$ cat src/rtl/bspline_pkg.sv
// Shared definitions for the B-spline datapath: knot count, locator FSM
// states and the clamp-flag pair that travels with each located operand.
package bspline_pkg;

  localparam int GRID_SIZE_DEF = 8;
  localparam int DEGREE_DEF    = 3;

  function automatic int num_knots(input int grid_size, input int degree);
    return grid_size + degree + 1;
  endfunction

  localparam int NUM_KNOTS = num_knots(GRID_SIZE_DEF, DEGREE_DEF);

  typedef enum logic [1:0] {
    ST_IDLE   = 2'd0,
    ST_SEARCH = 2'd1,
    ST_DIVIDE = 2'd2,
    ST_HOLD   = 2'd3
  } loc_state_e;

  typedef struct packed {
    logic unf;
    logic ovf;
  } clamp_flags_t;

endpackage

$ cat src/rtl/bspline_frac_divider.sv
// Restoring divider producing the Q0.FRAC_WIDTH quotient (num << FRAC_WIDTH) / den.
// The start cycle already performs the first iteration; done pulses once, after the last.
module bspline_frac_divider
  import bspline_pkg::*;
#(
  parameter int DATA_WIDTH = 16,
  parameter int FRAC_WIDTH = 16
) (
  input  logic                  clk,
  input  logic                  rst_n,
  input  logic                  start_i,
  input  logic [DATA_WIDTH-1:0] num_i,
  input  logic [DATA_WIDTH-1:0] den_i,
  output logic                  busy_o,
  output logic                  done_o,
  output logic [FRAC_WIDTH-1:0] quo_o
);

  localparam int CNT_W = $clog2(FRAC_WIDTH + 1);

  logic [DATA_WIDTH-1:0] rem_q, rem_d, rem_in, den_q, den_sel;
  logic [FRAC_WIDTH-1:0] quo_q, quo_d;
  logic [CNT_W-1:0]      cnt_q;
  logic                  busy_q, done_q, sat_q;
  logic [DATA_WIDTH:0]   shifted;
  logic                  ge;

  always_comb begin
    rem_in  = start_i ? num_i : rem_q;
    den_sel = start_i ? den_i : den_q;
    shifted = {rem_in, 1'b0};
    ge      = shifted >= {1'b0, den_sel};
    rem_d   = ge ? DATA_WIDTH'(shifted - {1'b0, den_sel}) : shifted[DATA_WIDTH-1:0];
    quo_d   = start_i ? {{(FRAC_WIDTH-1){1'b0}}, ge} : {quo_q[FRAC_WIDTH-2:0], ge};
  end

  always_ff @(posedge clk or negedge rst_n) begin
    if (!rst_n) begin
      rem_q  <= '0;
      den_q  <= '0;
      quo_q  <= '0;
      cnt_q  <= '0;
      busy_q <= 1'b0;
      done_q <= 1'b0;
      sat_q  <= 1'b0;
    end else if (start_i) begin
      rem_q  <= rem_d;
      quo_q  <= quo_d;
      den_q  <= den_i;
      // A numerator not below the denominator cannot fit in a pure fraction.
      sat_q  <= num_i >= den_i;
      cnt_q  <= CNT_W'(FRAC_WIDTH - 1);
      busy_q <= 1'b1;
      done_q <= 1'b0;
    end else if (busy_q) begin
      rem_q <= rem_d;
      quo_q <= quo_d;
      cnt_q <= cnt_q - 1'b1;
      if (cnt_q == CNT_W'(1)) begin
        busy_q <= 1'b0;
        done_q <= 1'b1;
      end
    end else begin
      done_q <= 1'b0;
    end
  end

  assign busy_o = busy_q;
  assign done_o = done_q;
  assign quo_o  = sat_q ? '1 : quo_q;

endmodule

$ cat src/rtl/bspline_knot_locator.sv
// Finds the knot span holding each sample and its normalized local coordinate.
// Optional saturating clamp counters are built when BSPLINE_LOC_CLAMP_CNT_EN is defined.
module bspline_knot_locator
  import bspline_pkg::*;
#(
  parameter int DATA_WIDTH = 16,
  parameter int GRID_SIZE  = 8,
  parameter int DEGREE     = 3,
  parameter int FRAC_WIDTH = 16,
  parameter int IDX_WIDTH  = 4
) (
  input  logic                  clk,
  input  logic                  rst_n,
  input  logic                  knot_wr_en,
  input  logic [IDX_WIDTH-1:0]  knot_wr_addr,
  input  logic [DATA_WIDTH-1:0] knot_wr_data,
  input  logic                  in_valid,
  output logic                  in_ready,
  input  logic [DATA_WIDTH-1:0] in_x,
  output logic                  out_valid,
  input  logic                  out_ready,
  output logic [DATA_WIDTH-1:0] out_x,
  output logic [IDX_WIDTH-1:0]  out_idx,
  output logic [FRAC_WIDTH-1:0] out_frac,
  output logic                  out_unf,
  output logic                  out_ovf,
  output logic [15:0]           unf_cnt,
  output logic [15:0]           ovf_cnt
);

  // valid/ready: a transfer occurs on a rising edge where both are high; the
  // producer keeps its payload stable while valid is high and ready is low.

  localparam int NUM_KNOTS_L = num_knots(GRID_SIZE, DEGREE);
  localparam logic [IDX_WIDTH-1:0] DEG_IDX  = IDX_WIDTH'(DEGREE);
  localparam logic [IDX_WIDTH-1:0] LAST_IDX = IDX_WIDTH'(GRID_SIZE - 1);

  loc_state_e            state_q;
  logic [DATA_WIDTH-1:0] knot_q [NUM_KNOTS_L];
  logic [DATA_WIDTH-1:0] x_q;
  logic [IDX_WIDTH-1:0]  ptr_q, ptr_nxt, idx_q;
  logic [FRAC_WIDTH-1:0] frac_q;
  clamp_flags_t          clamp_q;
  logic                  in_ready_q, out_valid_q;

  logic                  unf_hit, span_hit, div_start, div_busy, div_done, knot_wr_ok;
  logic [DATA_WIDTH-1:0] div_num, div_den;
  logic [FRAC_WIDTH-1:0] div_quo;

  always_comb begin
    ptr_nxt    = ptr_q + 1'b1;
    unf_hit    = (ptr_q == DEG_IDX) && (x_q < knot_q[DEG_IDX]);
    span_hit   = x_q < knot_q[ptr_nxt];
    div_start  = (state_q == ST_SEARCH) && !unf_hit && span_hit;
    div_num    = x_q - knot_q[ptr_q];
    div_den    = knot_q[ptr_nxt] - knot_q[ptr_q];
    knot_wr_ok = (state_q == ST_IDLE) && knot_wr_en &&
                 ({1'b0, knot_wr_addr} < (IDX_WIDTH+1)'(NUM_KNOTS_L));
  end

  bspline_frac_divider #(
    .DATA_WIDTH(DATA_WIDTH),
    .FRAC_WIDTH(FRAC_WIDTH)
  ) u_div (
    .clk    (clk),
    .rst_n  (rst_n),
    .start_i(div_start),
    .num_i  (div_num),
    .den_i  (div_den),
    .busy_o (div_busy),
    .done_o (div_done),
    .quo_o  (div_quo)
  );

  always_ff @(posedge clk or negedge rst_n) begin
    if (!rst_n) begin
      state_q     <= ST_IDLE;
      for (int i = 0; i < NUM_KNOTS_L; i++) knot_q[i] <= '0;
      x_q         <= '0;
      ptr_q       <= '0;
      idx_q       <= '0;
      frac_q      <= '0;
      clamp_q     <= '0;
      in_ready_q  <= 1'b1;
      out_valid_q <= 1'b0;
    end else begin
      // A write alongside an accepted sample commits first, so the search sees it.
      if (knot_wr_ok) knot_q[knot_wr_addr] <= knot_wr_data;
      case (state_q)
        ST_IDLE: begin
          if (in_valid) begin
            x_q        <= in_x;
            ptr_q      <= DEG_IDX;
            in_ready_q <= 1'b0;
            state_q    <= ST_SEARCH;
          end
        end
        ST_SEARCH: begin
          if (unf_hit) begin
            idx_q       <= DEG_IDX;
            frac_q      <= '0;
            clamp_q     <= '{unf: 1'b1, ovf: 1'b0};
            out_valid_q <= 1'b1;
            state_q     <= ST_HOLD;
          end else if (span_hit) begin
            idx_q   <= ptr_q;
            state_q <= ST_DIVIDE;
          end else if (ptr_q == LAST_IDX) begin
            idx_q       <= LAST_IDX;
            frac_q      <= '1;
            clamp_q     <= '{unf: 1'b0, ovf: 1'b1};
            out_valid_q <= 1'b1;
            state_q     <= ST_HOLD;
          end else begin
            ptr_q <= ptr_nxt;
          end
        end
        ST_DIVIDE: begin
          if (div_done && !div_busy) begin
            frac_q      <= div_quo;
            clamp_q     <= '0;
            out_valid_q <= 1'b1;
            state_q     <= ST_HOLD;
          end
        end
        ST_HOLD: begin
          if (out_ready) begin
            out_valid_q <= 1'b0;
            in_ready_q  <= 1'b1;
            state_q     <= ST_IDLE;
          end
        end
        default: state_q <= ST_IDLE;
      endcase
    end
  end

  assign in_ready  = in_ready_q;
  assign out_valid = out_valid_q;
  assign out_x     = x_q;
  assign out_idx   = idx_q;
  assign out_frac  = frac_q;
  assign out_unf   = clamp_q.unf;
  assign out_ovf   = clamp_q.ovf;

`ifdef BSPLINE_LOC_CLAMP_CNT_EN
  logic [15:0] unf_cnt_q, ovf_cnt_q;
  logic        out_hs;

  assign out_hs = out_valid_q && out_ready;

  always_ff @(posedge clk or negedge rst_n) begin
    if (!rst_n) begin
      unf_cnt_q <= '0;
      ovf_cnt_q <= '0;
    end else if (out_hs) begin
      if (clamp_q.unf && unf_cnt_q != 16'hFFFF) unf_cnt_q <= unf_cnt_q + 1'b1;
      if (clamp_q.ovf && ovf_cnt_q != 16'hFFFF) ovf_cnt_q <= ovf_cnt_q + 1'b1;
    end
  end

  assign unf_cnt = unf_cnt_q;
  assign ovf_cnt = ovf_cnt_q;
`else
  assign unf_cnt = '0;
  assign ovf_cnt = '0;
`endif

endmodule

$ cat config.mk
export PLATFORM = asap7
export DESIGN_NAME = bspline_knot_locator
export DESIGN_NICKNAME = d
export VERILOG_FILES = /design/src/rtl/bspline_pkg.sv /design/src/rtl/bspline_frac_divider.sv /design/src/rtl/bspline_knot_locator.sv
export SDC_FILE = /design/constraint.sdc
export NUM_CORES = 1
export LEC_CHECK = 0
export BUFFER_PORTS_ARGS = -buffer_cell BUFx4_ASAP7_75t_R
export CAP_MARGIN = 20
export CORE_MARGIN = 1
export CORE_UTILIZATION = 50
export CORNER = WC
export DETAILED_ROUTE_END_ITERATION = 6
export PLACE_DENSITY_LB_ADDON = 0.2
export SLEW_MARGIN = 0
export SYNTH_ARGS = -nofsm -noshare
export SYNTH_HDL_FRONTEND = slang
export SYNTH_SLANG_ARGS = --single-unit
export TNS_END_PERCENT = 10
$ cat constraint.sdc
# times in ps, capacitances in fF
create_clock -name clk -period 2820 [get_ports clk]
set_input_delay 423 -clock clk [delete_from_list [all_inputs] [get_ports clk]]
set_output_delay 423 -clock clk [all_outputs]
set_load 1 [all_outputs]
==> flow_summary.json <==
{
  "status": "finished, violations left",
  "violations": "slew limit",
  "crit_type": "reg2reg",
  "finalWorstSetupSlack_ps": 1191,
  "grt_max_degree": 93,
  "hold_viol": 0,
  "clock.fmax_ghz": 0.614,
  "grt_overflow": 0,
  "endpoint_kind": "flip-flop",
  "row_count": 96,
  "cp.buffers_inverters": 4,
  "drtIter0Drc": 725,
  "tightestPinTransition_ps": 346,
  "globalplace.congestion": 0.653,
  "min_period_ps": 1629,
  "drv_cap": 0,
  "place_ws_ps": 1226,
  "cts_max_path_buffers": 3,
  "final_cell_mix": "DFFASRHQNx1 (294), TIEHIx1 (294), AO21x1 (275), NAND2x1 (271), NOR2x1 (217)",
  "cts_max_level": 1,
  "ys_async_sr_fraction": 1.00,
  "cts_setup_buffers": 0,
  "dr_wl_m4_um": 912,
  "rrSetupSlack_ps": 1191,
  "startpoint_type": "flip-flop",
  "timing.final.crit_share": 0.578,
  "final.setup.tns_ps": 0,
  "dieArea_um2": 784,
  "vias_per_cell": 8.18,
  "grt_pass1_vias": 21600,
  "drc": 0,
  "critical_path_arrival_ps": 1728,
  "clk_pin_slew_worst_paths_ps": 24,
  "wl_um": 8140,
  "dp_hpwl_um": 5920,
  "wl_m2_um": 3090,
  "clock-root-buffer": "BUFx8",
  "synth_seq_cells": 294,
  "postSynthCellCount": 2561,
  "yosys_warnings": 1,
  "vias": 24900,
  "worst_path_max_delay_cell": "BUFx5",
  "rsz0062_at_grt": "false",
  "worstRegToRegCells": 21,
  "finalSetupViolCount": 0,
  "ios": 113,
  "fin_skew_ps": 18.2,
  "syn_to_final_growth_pct": 6.50,
  "cp_common_cell": "BUFx5",
  "ant_nets": 0,
  "critPathLaunch": "ptr_q[0]",
  "cts_inserted_buffers": 20,
  "drive_above_1_share": 0.276,
  "start_util": 0.502,
  "min_path_type": "reg2reg",
  "wl_m3_um": 3950,
  "clock_sink_count": 294,
  "antennaDiodeCount": 0,
  "hp-start": "out_ovf",
  "synth-seq-area-share": 0.330,
  "die_x_um": 28.0,
  "cp_top_family": "simple AND/OR/NAND/NOR gates",
  "die_h_um": 28.0,
  "cts_resized": 0,
  "ctsHoldBuffers": 0,
  "ys_types": 57,
  "grt_use_total": 0.120,
  "core-area_um2": 673,
  "clock_latency_ps": 139,
  "yosys_most_used_dff": "DFFASRHQNx1",
  "slew_viol_final": 31,
  "syn_avg_cell_area_um2": 0.132,
  "port_buffers": 80,
  "min_to": "out_ovf",
  "worstReg2RegStart": "ptr_q[0]",
  "crit_chain": "BUFx5 -> BUFx5 -> NOR2x1 -> AND3x1 -> OAI22x1 -> AND4x1 -> MAJx2 -> AO221x1 -> AO32x1 -> AO211x2 -> BUFx5 -> BUFx16f -> AND2x2 -> OR4x1 -> AND4x1 -> AND5x1 -> AO221x1 -> OA21x2 -> OR3x1 -> AND2x4 -> OA211x2",
  "maxSlewHeadroom": -0.0802,
  "cts_tree": "done",
  "wl_per_cell_um": 2.67,
  "final_nets": 2834,
  "slowest_delay_ps": 136,
  "grt_pass1_wl_um": 12300,
  "path_max_fanout": 92,
  "netlist_area_um2": 338,
  "critPathRequiredTime_ps": 2919,
  "hold_depth": 1,
  "first_pass_iters": 6,
  "worstReg2RegEnd": "u_div.rem_q[4]"
}
sequential cells by signal (all words and copies together) (netlist names):
| register | flops |
|---|---|
| u_div.rem_q | 16 |
| out_x | 16 |
| u_div.den_q | 16 |
| u_div.cnt_q | 5 |
| u_div.done_o | 1 |
| out_unf | 1 |
| u_div.busy_o | 1 |
| u_div.sat_q | 1 |
| knot_q | 192 |
| ptr_q | 4 |
| out_frac | 16 |
| out_ovf | 1 |
| out_valid | 1 |
| in_ready | 1 |
| u_div.quo_q | 16 |
| out_idx | 4 |
| state_q | 2 |
worst register-to-register path, delay by kind of cell (launching register included):
family          cells  stage delay [ps]
buf+inv             4              406
fa+ha+maj           1               44
simple gates        9              701
compound gates      7              337
flops               1              105
cells by family (layout without fill, tap and decap cells):
logic type,Yosys count,after routing,share of synthesized area
buffers and inverters,427,346,0.0827
adder cells (fa/ha/maj),44,44,0.0177
flip-flops,294,294,0.330
other,2,326,0.000259
AO/OA/AOI/OAI,797,797,0.278
AND/OR/NAND/NOR,894,894,0.243
XOR/XNOR,103,103,0.0490
stage by stage:
stage	cells	area, um2	util	hold slack (ps)
2_1_floorplan	2885	352	-	79.1
5_1_grt	3045	360	0.535	87.5
4_1_cts	3044	360	0.535	84.1
3_3_place_gp	3008	351	0.522	82.7
3_5_place_dp	3008	351	0.522	84.3
6_report	3045	360	0.535	84.5
final cells by class:
| class | instances | area [um2] |
|---|---|---|
| tap | 241 | 7.03 |
| fill | 3610 | 313 |
| clock buffer | 25 | 6.65 |
| clock inverter | 11 | 2.01 |
| multi-input combinational | 1838 | 199 |
| tie | 326 | 14.3 |
| sequential | 294 | 111 |
| inverter | 198 | 8.79 |
| timing repair buffer | 112 | 11.3 |
synth_stat cells (4+ instances only):
| library cell | instances | area [um2] |
|---|---|---|
| AO211x2 | 20 | 4.67 |
| BUFx2 | 172 | 12.5 |
| AO32x1 | 27 | 3.15 |
| INVx1 | 194 | 8.49 |
| AND4x1 | 22 | 2.25 |
| OA31x2 | 13 | 2.84 |
| BUFx12f | 4 | 1.05 |
| OR5x1 | 5 | 0.583 |
| NOR3x1 | 11 | 1.76 |
| XNOR2x2 | 79 | 12.7 |
| OA22x2 | 8 | 1.17 |
| AO221x1 | 27 | 3.94 |
| NOR2x1 | 217 | 19.0 |
| OA211x2 | 122 | 14.2 |
| AO21x1 | 275 | 24.1 |
| AOI221x1 | 10 | 2.04 |
| AND3x1 | 77 | 6.74 |
| DFFASRHQNx1 | 294 | 111 |
| OAI21x1 | 38 | 4.43 |
| BUFx4f | 4 | 0.467 |
| XNOR2x1 | 4 | 0.700 |
| OR3x1 | 55 | 4.81 |
| MAJx2 | 41 | 5.38 |
| AND5x1 | 13 | 1.52 |
| XOR2x2 | 20 | 3.21 |
| OA221x2 | 4 | 0.933 |
| BUFx3 | 34 | 2.97 |
| BUFx6f | 15 | 2.19 |
| OAI22x1 | 27 | 3.94 |
| OA21x2 | 102 | 10.4 |
| AOI21x1 | 35 | 4.08 |
| OR2x2 | 45 | 3.94 |
| AO31x2 | 8 | 1.87 |
| AOI211x1 | 26 | 4.55 |
| NAND2x1 | 271 | 23.7 |
| AO33x2 | 18 | 2.62 |
| AOI22x1 | 15 | 2.19 |
| AND2x2 | 125 | 10.9 |
| AO22x1 | 18 | 2.36 |
| OR4x1 | 27 | 2.76 |
| NAND3x1 | 13 | 2.08 |
layer usage:
metal,part of all wire,vias to the layer above,track usage
M1,-,8998,-
M2,0.38,14000,0.303
M3,0.48,1669,0.242
M4,0.11,181,0.0250
M5,0.023,6,0.0179
M6,0.00037,0,0
M7,0,-,0
worst max-delay path by stage:
stage	cells after the start	endpoint
CTS	23	u_div.rem_q[4]
global route	23	u_div.rem_q[8]
global placement	23	u_div.rem_q[8]
detailed placement	23	u_div.rem_q[10]
finish	21	u_div.rem_q[4]
floorplan	25	u_div.rem_q[7]
Power is not shown: default switching activity piles up to over one toggle a cycle in this logic, so the estimate is an artifact.
